`config.mk`:
```
export PLATFORM = asap7
export DESIGN_NAME = wave_period_meter
export DESIGN_NICKNAME = d
export VERILOG_FILES = /design/src/rtl/wave_meas_pkg.sv /design/src/rtl/hyst_cross_det.sv /design/src/rtl/wave_period_meter.sv
export SDC_FILE = /design/constraint.sdc
export NUM_CORES = 1
export LEC_CHECK = 0
export BUFFER_PORTS_ARGS = -buffer_cell BUFx2_ASAP7_75t_R
export CAP_MARGIN = 15
export CELL_PAD_IN_SITES_DETAIL_PLACEMENT = 1
export CELL_PAD_IN_SITES_GLOBAL_PLACEMENT = 1
export CORE_MARGIN = 0.75
export CORE_UTILIZATION = 43
export CORNER = BC
export DETAILED_ROUTE_END_ITERATION = 8
export PLACE_DENSITY_LB_ADDON = 0.1
export SYNTH_ARGS = -nofsm -noshare
export SYNTH_HDL_FRONTEND = slang
export SYNTH_SLANG_ARGS = --single-unit
```
`constraint.sdc`:
```
# times in ps, capacitances in fF
create_clock -name clk -period 340 [get_ports clk]
set_input_delay 34 -clock clk [delete_from_list [all_inputs] [get_ports clk]]
set_output_delay 34 -clock clk [all_outputs]
set_load 2 [all_outputs]
```
`src/rtl/wave_meas_pkg.sv`:
```
// Shared definitions for the wave period meter: FSM encoding, default widths, saturating threshold math.
// Latency: n/a (types and pure functions only).
// Backpressure: n/a.
package wave_meas_pkg;

    localparam int DATA_W_DEF = 8;
    localparam int CNT_W_DEF  = 32;

    typedef enum logic [1:0] {
        ST_IDLE = 2'd0,
        ST_SEEK = 2'd1,
        ST_MEAS = 2'd2
    } meas_state_t;

    // a + b clamped to max_v; the extra sum bit keeps the compare honest near 2^32
    function automatic logic [31:0] sat_add(input logic [31:0] a,
                                            input logic [31:0] b,
                                            input logic [31:0] max_v);
        logic [32:0] sum;
        sum = {1'b0, a} + {1'b0, b};
        return (sum > {1'b0, max_v}) ? max_v : sum[31:0];
    endfunction

    // a - b clamped at zero
    function automatic logic [31:0] sat_sub(input logic [31:0] a,
                                            input logic [31:0] b);
        return (a > b) ? (a - b) : 32'd0;
    endfunction

endpackage

```
`src/rtl/hyst_cross_det.sv`:
```
// Hysteresis rising-crossing detector: arms below thr_lo, fires once at or above thr_hi.
// Latency: rise is combinational on the qualified sample; armed_low updates on the next clk edge.
// Backpressure: none; only cycles with smp_vld high are evaluated.
module hyst_cross_det
    import wave_meas_pkg::*;
#(
    parameter int DATA_W = DATA_W_DEF
) (
    input  logic              clk,
    input  logic              rst,
    input  logic              clear,
    input  logic              smp_vld,
    input  logic [DATA_W-1:0] sample,
    input  logic [DATA_W-1:0] thr_hi,
    input  logic [DATA_W-1:0] thr_lo,
    output logic              rise
);

    logic armed_low;

    // A crossing only counts after the signal has been seen at or below the low band edge
    assign rise = smp_vld && armed_low && (sample >= thr_hi);

    // Track the armed flag; a rise consumes it so the next rise needs a fresh dip below thr_lo
    always_ff @(posedge clk) begin
        if (rst || clear) begin
            armed_low <= 1'b0;
        end else if (smp_vld) begin
            if (rise) begin
                armed_low <= 1'b0;
            end else if (sample <= thr_lo) begin
                armed_low <= 1'b1;
            end
        end
    end

endmodule

```
`src/rtl/wave_period_meter.sv`:
```
// Measures one waveform period (samples), vmax/vmin/vpp per run; single-shot or continuous; optional high-time via WAVE_PERIOD_METER_DUTY_EN.
// Latency: meas_valid/timeout strobe one clk after the closing (or expiring) qualified sample; results held until next meas_valid or rst.
// Backpressure: none; the sink must accept the one-cycle strobes, start is ignored while busy.
module wave_period_meter
    import wave_meas_pkg::*;
#(
    parameter int DATA_W      = DATA_W_DEF,
    parameter int CNT_W       = CNT_W_DEF,
    parameter int HYST        = 8,
    parameter int TIMEOUT_SMP = 50_000_000
) (
    input  logic              clk,
    input  logic              rst,
    input  logic              sample_en,
    input  logic [DATA_W-1:0] sample_in,
    input  logic [DATA_W-1:0] thresh,
    input  logic              start,
    input  logic              cont,
    output logic              busy,
    output logic              meas_valid,
    output logic [CNT_W-1:0]  period,
    output logic [DATA_W-1:0] vmax,
    output logic [DATA_W-1:0] vmin,
    output logic [DATA_W-1:0] vpp,
    output logic              timeout
`ifdef WAVE_PERIOD_METER_DUTY_EN
    ,
    output logic [CNT_W-1:0]  high_time
`endif
);

    localparam logic [31:0]      DMAX   = 32'((64'd1 << DATA_W) - 64'd1);
    localparam logic [31:0]      HYST_V = 32'(HYST);
    localparam logic [CNT_W-1:0] TMO    = CNT_W'(TIMEOUT_SMP);

    meas_state_t       state;
    logic [DATA_W-1:0] thr_hi;
    logic [DATA_W-1:0] thr_lo;
    logic              cont_r;
    logic [CNT_W-1:0]  cnt;
    logic [DATA_W-1:0] cur_min;
    logic [DATA_W-1:0] cur_max;

    logic              acc_start;
    logic              eval;
    logic              rise;
    logic [CNT_W-1:0]  cnt_inc;
    logic [DATA_W-1:0] min_nxt;
    logic [DATA_W-1:0] max_nxt;

`ifdef WAVE_PERIOD_METER_DUTY_EN
    logic [DATA_W-1:0] thr_r;
    logic [CNT_W-1:0]  high_cnt;
    logic [CNT_W-1:0]  high_nxt;
`endif

    assign busy      = (state != ST_IDLE);
    assign acc_start = start && (state == ST_IDLE);
    assign eval      = sample_en && (state != ST_IDLE);

    // Running counter and extremes including the current sample
    assign cnt_inc = cnt + 1'b1;
    assign min_nxt = (sample_in < cur_min) ? sample_in : cur_min;
    assign max_nxt = (sample_in > cur_max) ? sample_in : cur_max;

`ifdef WAVE_PERIOD_METER_DUTY_EN
    // High-time count including the current sample
    assign high_nxt = (sample_in >= thr_r) ? (high_cnt + 1'b1) : high_cnt;
`endif

    hyst_cross_det #(
        .DATA_W (DATA_W)
    ) u_det (
        .clk     (clk),
        .rst     (rst),
        .clear   (acc_start),
        .smp_vld (eval),
        .sample  (sample_in),
        .thr_hi  (thr_hi),
        .thr_lo  (thr_lo),
        .rise    (rise)
    );

    // Run control: arm on start, sync to the first rise, measure to the next rise, abort on timeout
    always_ff @(posedge clk) begin
        if (rst) begin
            state      <= ST_IDLE;
            thr_hi     <= '0;
            thr_lo     <= '0;
            cont_r     <= 1'b0;
            cnt        <= '0;
            cur_min    <= '0;
            cur_max    <= '0;
            meas_valid <= 1'b0;
            timeout    <= 1'b0;
            period     <= '0;
            vmax       <= '0;
            vmin       <= '0;
            vpp        <= '0;
`ifdef WAVE_PERIOD_METER_DUTY_EN
            thr_r      <= '0;
            high_cnt   <= '0;
            high_time  <= '0;
`endif
        end else begin
            meas_valid <= 1'b0;
            timeout    <= 1'b0;
            unique case (state)
                ST_IDLE: begin
                    if (start) begin
                        thr_hi <= DATA_W'(sat_add(32'(thresh), HYST_V, DMAX));
                        thr_lo <= DATA_W'(sat_sub(32'(thresh), HYST_V));
                        cont_r <= cont;
                        cnt    <= '0;
`ifdef WAVE_PERIOD_METER_DUTY_EN
                        thr_r  <= thresh;
`endif
                        state  <= ST_SEEK;
                    end
                end
                ST_SEEK: begin
                    if (sample_en) begin
                        if (rise) begin
                            // Opening crossing: this sample starts the period but is not counted in it
                            cur_min  <= sample_in;
                            cur_max  <= sample_in;
                            cnt      <= '0;
`ifdef WAVE_PERIOD_METER_DUTY_EN
                            high_cnt <= '0;
`endif
                            state    <= ST_MEAS;
                        end else if (cnt_inc == TMO) begin
                            timeout <= 1'b1;
                            state   <= ST_IDLE;
                        end else begin
                            cnt <= cnt_inc;
                        end
                    end
                end
                ST_MEAS: begin
                    if (sample_en) begin
                        if (rise) begin
                            // Closing crossing: the closing sample is part of the finished period
                            period     <= cnt_inc;
                            vmax       <= max_nxt;
                            vmin       <= min_nxt;
                            vpp        <= max_nxt - min_nxt;
                            meas_valid <= 1'b1;
`ifdef WAVE_PERIOD_METER_DUTY_EN
                            high_time  <= high_nxt;
`endif
                            if (cont_r) begin
                                // Same sample opens the next period
                                cur_min  <= sample_in;
                                cur_max  <= sample_in;
                                cnt      <= '0;
`ifdef WAVE_PERIOD_METER_DUTY_EN
                                high_cnt <= '0;
`endif
                            end else begin
                                state <= ST_IDLE;
                            end
                        end else if (cnt_inc == TMO) begin
                            timeout <= 1'b1;
                            state   <= ST_IDLE;
                        end else begin
                            cnt      <= cnt_inc;
                            cur_min  <= min_nxt;
                            cur_max  <= max_nxt;
`ifdef WAVE_PERIOD_METER_DUTY_EN
                            high_cnt <= high_nxt;
`endif
                        end
                    end
                end
                default: begin
                    state <= ST_IDLE;
                end
            endcase
        end
    end

endmodule
```
Word-level counts from Yosys, hierarchy flattened --
Cells that the tools add are included.
Storage, ports and cells: bits in registers 126, input bits 21, output and inout port bits 59, word-level logic and storage cells 91
Operators by class: $add $sub $neg 4, order comparisons 6, eq/ne operators 10, muxes and demuxes 35, bitwise operators 3, reduce and logical (&&, ||, !) cells 19
Operator list (count):
- $mux W32 | 7
- $mux W8 | 13
- $pmux W32 S3 | 1
- $add A32 B1 Y32 const B | 1
- $eq A32 B26 Y1 const B | 1
- $pmux W8 S2 | 2
- $mux W2 | 7
- $add A8 B4 Y9 const B | 1
- $gt A9 B8 Y1 const B | 1
- $ne A3 B3 Y1 const B | 3
- $ge A8 B8 Y1 | 1
- $gt A8 B4 Y1 const B | 1
- $gt A8 B8 Y1 | 1
- $le A8 B8 Y1 | 1
- $lt A8 B8 Y1 | 1
- $ne A2 B2 Y1 const B | 4
- $sub A8 B4 Y8 const B | 1
- $sub A8 B8 Y8 | 1
- $pmux W2 S3 | 1
- $reduce_and A6 Y1 | 1
- $reduce_bool A2 Y1 | 3
- $reduce_and A5 Y1 | 1
- $logic_and A1 B1 Y1 | 4
- $mux W1 | 4
- 12 further kinds | 15

Longest topological paths before layout --
Gate-level depths: netlist of the first run.
word-level depth 7, depth in mapped cells 14, depth with buffers taken out 10

Cells and area by module --
Synthesis of the first run repeated with hierarchy kept, for this count alone.
Unflattened totals: cells, all modules 882, area, all modules 109.423 µm²
By module, submodules not included:
- wave_period_meter | instances 1, cells an instance 825, area each 103.183 µm², sequential area each 36.450 µm²
- hyst_cross_det | instances 1, cells an instance 57, area each 6.240 µm², sequential area each 0.292 µm²

Worst setup path after synthesis of the first run --
OpenSTA, ideal clock, no wires.
path type reg2reg, from reg cnt[1], to reg cnt[14], library setup time 15.3 ps, data arrival time 371.3 ps, required time 324.7 ps, slack -46.6 ps, cell stages (with the launch flop) 13, buffers on the path 2, clock period less this slack 386.6 ps, cells stage by stage DFFHQNx1 -> OR5x1 -> OR4x1 -> BUFx6f -> OR3x2 -> OA21x2 -> OR5x1 -> OR4x1 -> OR4x2 -> NAND2x2 -> BUFx6f -> AO21x1 -> AO32x2
Between the ends: longest elaborated chain between the ends 6, elaborated cells on any way between the ends 8, those cells by class add/sub: 1; eq/ne: 1; mux: 6
RTL lines:
- from (decl) | RTL line wave_period_meter.sv:40 | logic [CNT_W-1:0] cnt;
- from (signal assigned) | RTL line wave_period_meter.sv:136 | cnt <= cnt_inc;
- from (signal assigned) | RTL line wave_period_meter.sv:167 | cnt <= cnt_inc;
- $add A32 B1 Y32 (*) | RTL line wave_period_meter.sv:62 | assign cnt_inc = cnt + 1'b1;
- $eq A32 B26 Y1 | RTL line wave_period_meter.sv:132, wave_period_meter.sv:163
- $mux W32 (*) | RTL line wave_period_meter.sv:132, wave_period_meter.sv:163
- $mux W32 (on tied branches) | RTL line wave_period_meter.sv:142, wave_period_meter.sv:123
- $mux W32 (on tied branches) | RTL line wave_period_meter.sv:141, wave_period_meter.sv:122
- $pmux W32 S3 (*) | RTL line wave_period_meter.sv:108 | unique case (state)
Every way passes the cells marked *; elsewhere a longest branch is shown, timed or not. The select of a mux whose other input is x is not followed. A chain may end at the register's enable or synchronous reset.

Final worst setup path of the first run --
from reg cnt[3], to reg cnt[7]
Same word-level chain as after synthesis.

==> results.toml, run 1 <==
[hold_path]
hp-start = "cont"
hp-class = "input port to register"

[critical_path]
startpoint_type = "register"
worst_path_max_delay_cell = "OR4x2"
r2r_setup_slack_ps = -21
path_depth = 12
r2r_cells = 12
r2r_start = "cnt[3]"
endpoint = "cnt[7]"
crit_type = "register to register"
end_kind = "register"
critPathArrivalTime_ps = 414
path_cells = "OR5x1, OR4x1, BUFx3, OR2x2, OR5x1, AND3x1, OR5x1, OR4x2, NAND2x2, BUFx6f, AO21x1, AO32x1"
reg2reg_to = "cnt[7]"
max_stage_delay_ps = 40
path_buf_inv = 2
critPathMaxFanout = 8
critPathRequiredTime_ps = 393
path_delay_family = "simple AND/OR/NAND/NOR gates"
path_common_cell = "OR5x1"
startpoint = "cnt[3]"

[status]
violations = "setup timing"
status = "complete, but fails checks"

[power_and_ir_drop]
p_comb_share_pct = 10.4
switching_share_pct = 25.72
total_power_mw = 1.435
p_per_area_mw_per_mm2 = 10750
peakVddDrop_uv = 3728
power_frac_seq_pct = 40.0
p_int_mw = 1.066
leakagePower_nw = 96.77
switchingPower_mw = 0.3691
clkPwrFrac_pct = 49.7

[sta]
holdWs_ps = 2.982
rsz0062_at_grt = "yes"
slew-limit-headroom_pct = 60.44
min_period_over_period_pct = 106.2
max_freq_mhz = 2770
setup_violations = 46
worst_slack_ps = -21.02
hold_violations = 0
maxSlewViolCount = 0
worstMarginPinSlew_ps = 126.6
timing.final.crit_period_ps = 361.0
worst_clock_skew_ps = 4.750

[detailed_routing]
initialDrtViolationCount = 177
wl_mm = 2.790
vias_per_cell = 7.424
drc_errors = 0
postRouteAntennaNets = 0
wl_m3_mm = 1.389
topRoutingLayerUsed = "M5"
vias = 8879
firstDrtPassIters = 4
wl_m2_mm = 1.172
wl_per_cell_um = 2.333
wl_m4_um = 168

[placed_design]
hpwl_mm = 2.057
place.gp.congestion = 0.5799
port_buffers = 79

[floorplan]
start_util_pct = 43.68
die-area_um2 = 312.0
die_y_um = 17.66
core_um2 = 257.2
die_w_um = 17.66
std_cell_rows = 59
boundaryPins = 80

[global_route]
grt_max_degree = 50
grt_pass1_vias = 8480
grt_overflow = 0
grt_usage_pct = 11.01
grt_pass1_wl_mm = 4.355

[synthesis]
async_flop_share_pct = 0
synth_seq_cells = 126
yosysTopAreaCellShare_pct = 32.70
synth-main-ff-cell = "DFFHQNx1"
ys_seq_area_share_pct = 32.70
syn_inst = 921
synth_nets = 943
synth_warnings = 1
yosysTopAreaCell = "DFFHQNx1"
synth_cell_types = 45
synth_top_cells_by_area = "DFFHQNx1 (33%), OA211x2 (6.5%), INVx1 (5.2%), NAND2x1 (4.4%), AO21x1 (4.2%)"
syn_area_um2 = 112.4
syn_avg_cell_area_um2 = 0.1220

[clocking]
cts_buffers = 17
cts_sinks = 126
path_clk_slew_ps = 13
cts_tree = "built"
clkLatencyLatePin_ps = 63
root_buffer = "BUFx4"
cts.path.max_buffers = 2
cts_htree_levels = 4

[cells_and_area]
area.growth.synth_to_final_pct = 18.80
drive_gt1_share_pct = 42.49
insertedDiodeCount = 0
fin_nets = 1087

[flow_run]
maxCapViolCount = 0
==> synth_stat cells (2+ instances only) <==
cell type,n
MAJx2,14
XOR2x2,16
AOI221x1,3
OR3x1,44
AO32x1,17
AND4x1,7
NOR3x1,5
AO32x2,2
AND2x2,33
AO21x1,54
OAI22x1,2
BUFx6f,5
XNOR2x2,22
OA21x2,36
NOR2x1,30
BUFx2,60
AND5x1,4
NAND2x1,57
OR2x2,31
OA211x2,63
AOI22x1,2
AO221x1,10
OR5x1,11
OA31x2,2
AO22x1,7
OR4x1,14
AOI21x1,26
DFFHQNx1,126
OA22x2,6
INVx1,134
AND3x1,41
OAI21x1,14
AOI211x1,11
==> how the worst min path moves through the flow <==
stage	endpoint	cells after the start
finish	cont_r	3
global route	cont_r	3
CTS	cont_r	3
detailed placement	period[22]	1
global placement	period[22]	1
floorplan	thr_lo[0]	1
==> logic make-up (layout without fill, tap and decap cells) <==
group,after synthesis,count (layout),share of synthesized area (%)
XOR/XNOR,39,39,5.580
AO/OA/AOI/OAI,258,258,26.80
buffers and inverters,201,357,9.953
AND/OR/NAND/NOR,282,283,23.15
adder cells (fa/ha/maj),15,15,1.817
flip-flops,126,126,32.70
==> tightest hold or removal path, stage by stage <==
cell,delay [ps]
BUFx2,10
BUFx2,12
OA211x2,21
==> cells in the final DEF, fill, tap and decap left out, types with 13 or more instances in the layout <==
cell type	n
INVx1	133
DFFHQNx1	126
BUFx2	90
BUFx3	88
OA211x2	63
NAND2x1	56
AO21x1	53
OR3x1	45
AND3x1	41
OA21x2	36
OR2x2	31
NOR2x1	30
AND2x2	28
AOI21x1	26
XNOR2x2	22
AO32x1	17
XOR2x2	16
BUFx10	16
MAJx2	14
OAI21x1	14
OR4x1	14
BUFx6f	13
==> power groups by stage <==
stage / sequential, mW / combinational (mW) / clock, mW
2_1_floorplan: 0.590 / 0.119 / 0
3_3_place_gp: 0.591 / 0.139 / 0
3_5_place_dp: 0.591 / 0.141 / 0
4_1_cts: 0.573 / 0.147 / 0.719
5_1_grt: 0.573 / 0.156 / 0.738
6_report: 0.573 / 0.149 / 0.712
==> stage by stage <==
| stage | setup slack, ps | utilization [%] | setup TNS [ps] | instances | area (µm²) |
|---|---|---|---|---|---|
| after CTS | -16.39 | 51.75 | -422.1 | 1193 | 133.1 |
| final | -21.02 | 51.90 | -567.3 | 1196 | 133.5 |
| after global placement | -22.46 | 48.58 | -659.5 | 1141 | 125.0 |
| after detailed placement | -25.33 | 48.58 | -770.7 | 1141 | 125.0 |
| after floorplan | -44.16 | - | -1327 | 921 | 112.8 |
| after global routing | -27.34 | 51.90 | -901.3 | 1196 | 133.5 |
==> per-layer routing <==
metal  vias up  GRT usage (%)
M7           -              0
M6           0              0
M5           0          2.700
M4          66          1.687
M3         397          22.62
M2        4941          26.37
M1        3475              -
==> registers in the layout, indices dropped and copies added (netlist names), 2 cells and up <==
name,cells
thr_hi,8
vmin,8
period,32
state,2
vpp,8
cur_min,8
cnt,32
vmax,8
cur_max,8
thr_lo,8
==> final cells by class <==
type	count	area (µm²)
clock buffers	22	4.870
well taps	118	3.441
clock inverters	10	1.473
multi-input cells	595	64.88
flip-flops and latches	126	36.74
inverters	134	5.876
repair buffers	191	16.20
fillers	1796	123.7
==> what timing repair did <==
| action | in CTS | in global routing |
|---|---|---|
| setup buffers | 5 | 4 |
| cloned | 5 | 0 |
| hold buffers | 10 | 0 |
| pin swaps | 21 | 11 |
| endpoints found under the setup margin | 47 | 48 |
| resized for setup | 9 | 5 |
| hold endpoints to repair | 12 | 0 |
Power figures use the tool's default switching activity.
==> run 2, diff against run 1 <==
--- a/config.mk
+++ b/config.mk
@@ -13,7 +13,8 @@
 export CORE_UTILIZATION = 43
 export CORNER = BC
 export DETAILED_ROUTE_END_ITERATION = 8
-export PLACE_DENSITY_LB_ADDON = 0.1
+export PLACE_DENSITY = 0.85
 export SYNTH_ARGS = -nofsm -noshare
 export SYNTH_HDL_FRONTEND = slang
 export SYNTH_SLANG_ARGS = --single-unit
+export TNS_END_PERCENT = 100
==> run 2 against run 1 <==
  * The flow still finishes with violations (setup timing)
  * Utilization down 0.18 points
  * Clock power is 2.8% higher
  * Combinational power about the same
  * Critical path type unchanged
  * Critical endpoint is now cnt[4]
  * Highest routed layer unchanged
==> results.toml, run 2 (synthesis results as in run 1) <==
[clocking]
path_clk_slew_ps = 12
cts_sinks = 126
root_buffer = "BUFx4"
cts_buffers = 17
cts.path.max_buffers = 2
cts_tree = "built"
clkLatencyLatePin_ps = 63
cts_htree_levels = 4

[global_route]
grt_pass1_vias = 8440
grt_max_degree = 51
grt_overflow = 0
grt_usage_pct = 10.59
grt_pass1_wl_mm = 4.223

[critical_path]
crit_type = "register to register"
path_delay_family = "simple AND/OR/NAND/NOR gates"
worst_path_max_delay_cell = "OR5x1"
reg2reg_to = "cnt[4]"
startpoint = "cnt[1]"
max_stage_delay_ps = 41
r2r_start = "cnt[1]"
path_cells = "OR5x1, OR4x1, OR3x2, BUFx6f, NOR3x1, XOR2x2, OR5x1, OR4x2, NAND2x2, BUFx6f, AO21x1, AO32x1"
startpoint_type = "register"
critPathRequiredTime_ps = 394
endpoint = "cnt[4]"
r2r_cells = 12
path_buf_inv = 2
path_depth = 12
end_kind = "register"
critPathArrivalTime_ps = 415
critPathMaxFanout = 13
r2r_setup_slack_ps = -21

[cells_and_area]
fin_cells = 1191
drive_gt1_share_pct = 42.31
final_common_cell = "INVx1"
layout_common_cells = "INVx1 (133), DFFHQNx1 (126), BUFx2 (89)"
fin_nets = 1082
insertedDiodeCount = 0
area.growth.synth_to_final_pct = 18.40
largest_registers = "cnt: 32 flops, period: 32 flops"
fin_util_pct = 51.72

[sta]
worstMarginPinSlew_ps = 139.7
slew-limit-headroom_pct = 56.34
setup_violations = 47
timing.final.crit_period_ps = 361.0
max_freq_mhz = 2770
rsz0062_at_grt = "yes"
worst_clock_skew_ps = 4.424
min_period_over_period_pct = 106.2
hold_violations = 0
worst_slack_ps = -21.02
maxSlewViolCount = 0

[detailed_routing]
initialDrtViolationCount = 213
firstDrtPassIters = 4
vias_per_cell = 7.458
vias = 8882
drc_errors = 0
wl_mm = 2.735
postRouteAntennaNets = 0
wl_per_cell_um = 2.296

[placed_design]
placed_cells = 1136
place.gp.congestion = 0.5769
hpwl_mm = 1.917
port_buffers = 79

[floorplan]
core_um2 = 257.2
die_y_um = 17.66
boundaryPins = 80
die_w_um = 17.66
std_cell_rows = 59
die-area_um2 = 312.0
start_util_pct = 43.68

[hold_path]
hp-class = "input port to register"

[status]
violations = "setup timing"
status = "complete, but fails checks"

[flow_run]
maxCapViolCount = 0

[power_and_ir_drop]
peakVddDrop_uv = 6001
p_per_area_mw_per_mm2 = 10920
leakagePower_nw = 97.22
## run 2: cell count changes in the layout (fill, tap and decap cells not counted), moves of 2 or more
cell    before  now
BUFx3       88   81
INVx6        3    1
BUFx6f      13   16
BUFx12       0    2
## run 2: timing repair
action,in CTS,in global routing
setup buffers,8,2
hold endpoints to repair,10,0
hold buffers,9,0
setup endpoints to repair,48,47
resized for setup,8,4
cloned,3,1
pin swaps,13,3
## run 2: tightest hold or removal path, stage by stage
cell and delay, ps:
BUFx2 10, BUFx2 12, OA211x2 21
## run 2: metrics by stage
stage	power (mW)	hold slack [ps]	area (µm²)	TNS (ps)	worst slack, ps
floorplan	0.7094	36.63	112.8	-1327	-44.16
global placement	0.7281	40.68	124.6	-553.0	-21.89
detailed placement	0.7298	41.00	124.6	-760.4	-26.31
CTS	1.451	0.3483	132.6	-307.2	-11.64
global route	1.480	1.500	133.0	-858.6	-26.67
finish	1.452	3.523	133.0	-608.3	-21.02
## run 2: layer usage
layer	vias to the layer above	GRT usage (%)	wire length, µm
M4	50	2.083	202
M1	3466	-	-
M7	-	0	0
M5	0	1.946	49
M2	4932	24.62	1099
M3	434	22.55	1383
M6	0	0	0
## run 2: worst min-delay path by stage
stage / start / endpoint / cells after the start
finish: cont / cont_r / 3
floorplan: thresh[0] / thr_lo[0] / 1
CTS: thresh[3] / thr_hi[3] / 3
global route: cont / cont_r / 3
global placement: vmin[7] / vmin[7] / 1
detailed placement: vmin[7] / vmin[7] / 1
## run 2: cell type report
cell class,count,area [µm²]
timing repair buffer,186,15.91
clock inverter,7,0.6707
fill,1769,124.2
sequential,126,36.74
clock buffer,25,5.497
tap,118,3.441
multi-input combinational,595,64.90
inverter,134,5.876
## run 2: where the power goes
group	switching [mW]	internal, mW	total, mW
Combinational	0.0796	0.0663	0.146
Sequential	0.00568	0.568	0.574
Clock	0.263	0.469	0.732
==> run 3, diff against run 2 <==
--- a/config.mk
+++ b/config.mk
@@ -16,5 +16,7 @@
 export PLACE_DENSITY = 0.85
 export SYNTH_ARGS = -nofsm -noshare
 export SYNTH_HDL_FRONTEND = slang
+export SYNTH_HIERARCHICAL = 1
+export SYNTH_MINIMUM_KEEP_SIZE = 0
 export SYNTH_SLANG_ARGS = --single-unit
 export TNS_END_PERCENT = 100
==> run 3 against run 2 <==
  * The run now ends clean
  * Utilization is 0.71 points lower
  * Clock power is 5.5% lower
  * Combinational power is 18% higher
  * Non-clock buffer count is 30 lower
  * Global-route usage is 1.2 points lower
  * First-iteration DRC count is 1.4% higher
  * Via count is 7.8% lower
  * Die area is 2.4% lower
==> results.toml, run 3 <==
[critical_path]
end_kind = "register"
crit_type = "register to register"
path_buf_inv = 1
path_cells = "OR5x1, OR4x1, OR3x1, XOR2x2, OR5x1, OR5x1, OA211x2, BUFx6f, OA211x2, AOI211x1"
startpoint_type = "register"
critPathMaxFanout = 9
path_common_cell = "OR5x1"
critPathRequiredTime_ps = 386
worst_path_max_delay_cell = "OR5x1"
path_delay_family = "simple AND/OR/NAND/NOR gates"
critPathArrivalTime_ps = 382
max_stage_delay_ps = 42
path_depth = 10
r2r_cells = 10

[floorplan]
die_y_um = 17.45
die-area_um2 = 304.6
die_w_um = 17.45
boundaryPins = 80
core_um2 = 249.5
start_util_pct = 43.86
std_cell_rows = 58

[placed_design]
port_buffers = 79
preCtsSetupSlack_ps = 0.6548
hpwl_mm = 1.703
place.gp.congestion = 0.5520
post_dp_cell_area_um2 = 120.5

[synthesis]
async_flop_share_pct = 0
synth_seq_cells = 126
ys_seq_area_share_pct = 33.58
yosysTopAreaCell = "DFFHQNx1"
syn_avg_cell_area_um2 = 0.1241
synth_nets = 905
syn_inst = 882
yosysTopAreaCellShare_pct = 33.58
synthTopCellsByCount = "DFFHQNx1 (126), INVx1 (119), NAND2x1 (80)"
synth-main-ff-cell = "DFFHQNx1"
syn_area_um2 = 109.4
synth_cell_types = 41
synth_warnings = 33
synth.most_common_cell = "DFFHQNx1"
synth_top_cells_by_area = "DFFHQNx1 (34%), OA211x2 (8.0%), NAND2x1 (6.4%), INVx1 (4.8%), AO21x1 (4.2%)"

[sta]
timing.final.crit_period_ps = 335.5
maxSlewViolCount = 0
holdWs_ps = 4.456
hold_violations = 0
max_freq_mhz = 2981
min_period_over_period_pct = 98.67
worst_clock_skew_ps = 4.323
setup_violations = 0
worstMarginPinSlew_ps = 163.6
slew-limit-headroom_pct = 48.87
worst_slack_ps = 4.537

[clocking]
root_buffer = "BUFx4"
cts_buffers = 17
clkLatencyLatePin_ps = 62
cts_tree = "built"
cts_htree_levels = 4
cts_sinks = 126
cts.path.max_buffers = 2
path_clk_slew_ps = 12

[power_and_ir_drop]
p_per_area_mw_per_mm2 = 11300
leakagePower_nw = 91.15
peakVddDrop_uv = 4403
total_power_mw = 1.438

[hold_path]
hold_depth = 3
hp-class = "input port to register"

[cells_and_area]
drive_gt1_share_pct = 40.95
layout_common_cells = "DFFHQNx1 (125), INVx1 (118), BUFx2 (84)"
final_common_cell = "DFFHQNx1"
postLayoutCellArea_um2 = 127.3
area.growth.synth_to_final_pct = 16.30
largest_registers = "cnt: 32 flops, period: 32 flops"
fin_util_pct = 51.01
insertedDiodeCount = 0
fin_nets = 1021

[detailed_routing]
vias = 8189
vias_per_cell = 7.266
postRouteAntennaNets = 0
firstDrtPassIters = 4
wl_per_cell_um = 2.067
drc_errors = 0
initialDrtViolationCount = 216
wl_mm = 2.330

[global_route]
grt_max_degree = 58
grt_overflow = 0
grt_pass1_wl_mm = 3.752
grt_pass1_vias = 7690
grt_usage_pct = 9.387

[flow_run]
maxCapViolCount = 0

[status]
status = "finished clean"
## run 3: per-stage QoR
step                TNS (ps)  instances
floorplan             -211.2        882
global placement           0       1085
detailed placement         0       1085
CTS                        0       1120
global route          -1.973       1127
finish                     0       1127
## run 3: cell families after synthesis
group                      Yosys count  synth area share (%)
AOI/OAI and AO/OA                  248                 26.46
buffers and inverters              180                 9.514
xor gates and xnor gates            43                 6.302
DFF                                126                 33.58
adders and majority gates            7                0.9727
and+or+nand+nor                    278                 23.17
## run 3: layout make-up
class                           count  area (µm²)
Sequential cell                   126       36.76
Multi-Input combinational cell    576       62.74
Clock inverter                      5      0.4228
Clock buffer                       27       5.395
Tap cell                          116       3.383
Fill cell                        1717       122.2
Inverter                          121       5.336
Timing Repair Buffer              156       13.22
## run 3: metal layers
layer | wire length, µm | GRT usage (%) | vias up
M2 | 1040 | 23.54 | 4488
M5 | 40 | 2.129 | 0
M4 | 165 | 2.209 | 46
M7 | 0 | 0 | -
M6 | 0 | 0 | 0
M3 | 1084 | 17.97 | 385
M1 | - | - | 3270
## run 3: power breakdown
| part | switching (mW) | internal, mW |
|---|---|---|
| Sequential | 0.00329 | 0.570 |
| Combinational | 0.0919 | 0.0808 |
| Clock | 0.244 | 0.448 |
| Total | 0.339 | 1.10 |
## run 3: path summary, 6_finish.rpt
check | to | from | slack [ps]
setup / recovery | cnt[11] | cnt[0] | 5
hold / removal | cont_r | cont | 4
setup reg to reg | cnt[11] | cnt[0] | 5
hold reg to reg | thr_hi[5] | thr_hi[5] | 41
## run 3: worst register-to-register path, delay by kind of cell (launching register included)
family,cells,stage delay (ps)
XOR/XNOR,1,23
flip-flops,1,39
AO/OA/AOI/OAI,3,70
buffers and inverters,1,19
AND/OR/NAND/NOR,5,171
## run 3: what timing repair did
action	4_1_cts	5_1_grt
endpoints found under the setup margin	1	5
endpoints found under the hold margin	2	0
hold buffers	2	0
gates cloned	0	0
gates resized for setup	0	5
setup buffers	1	7
pin swaps	1	6
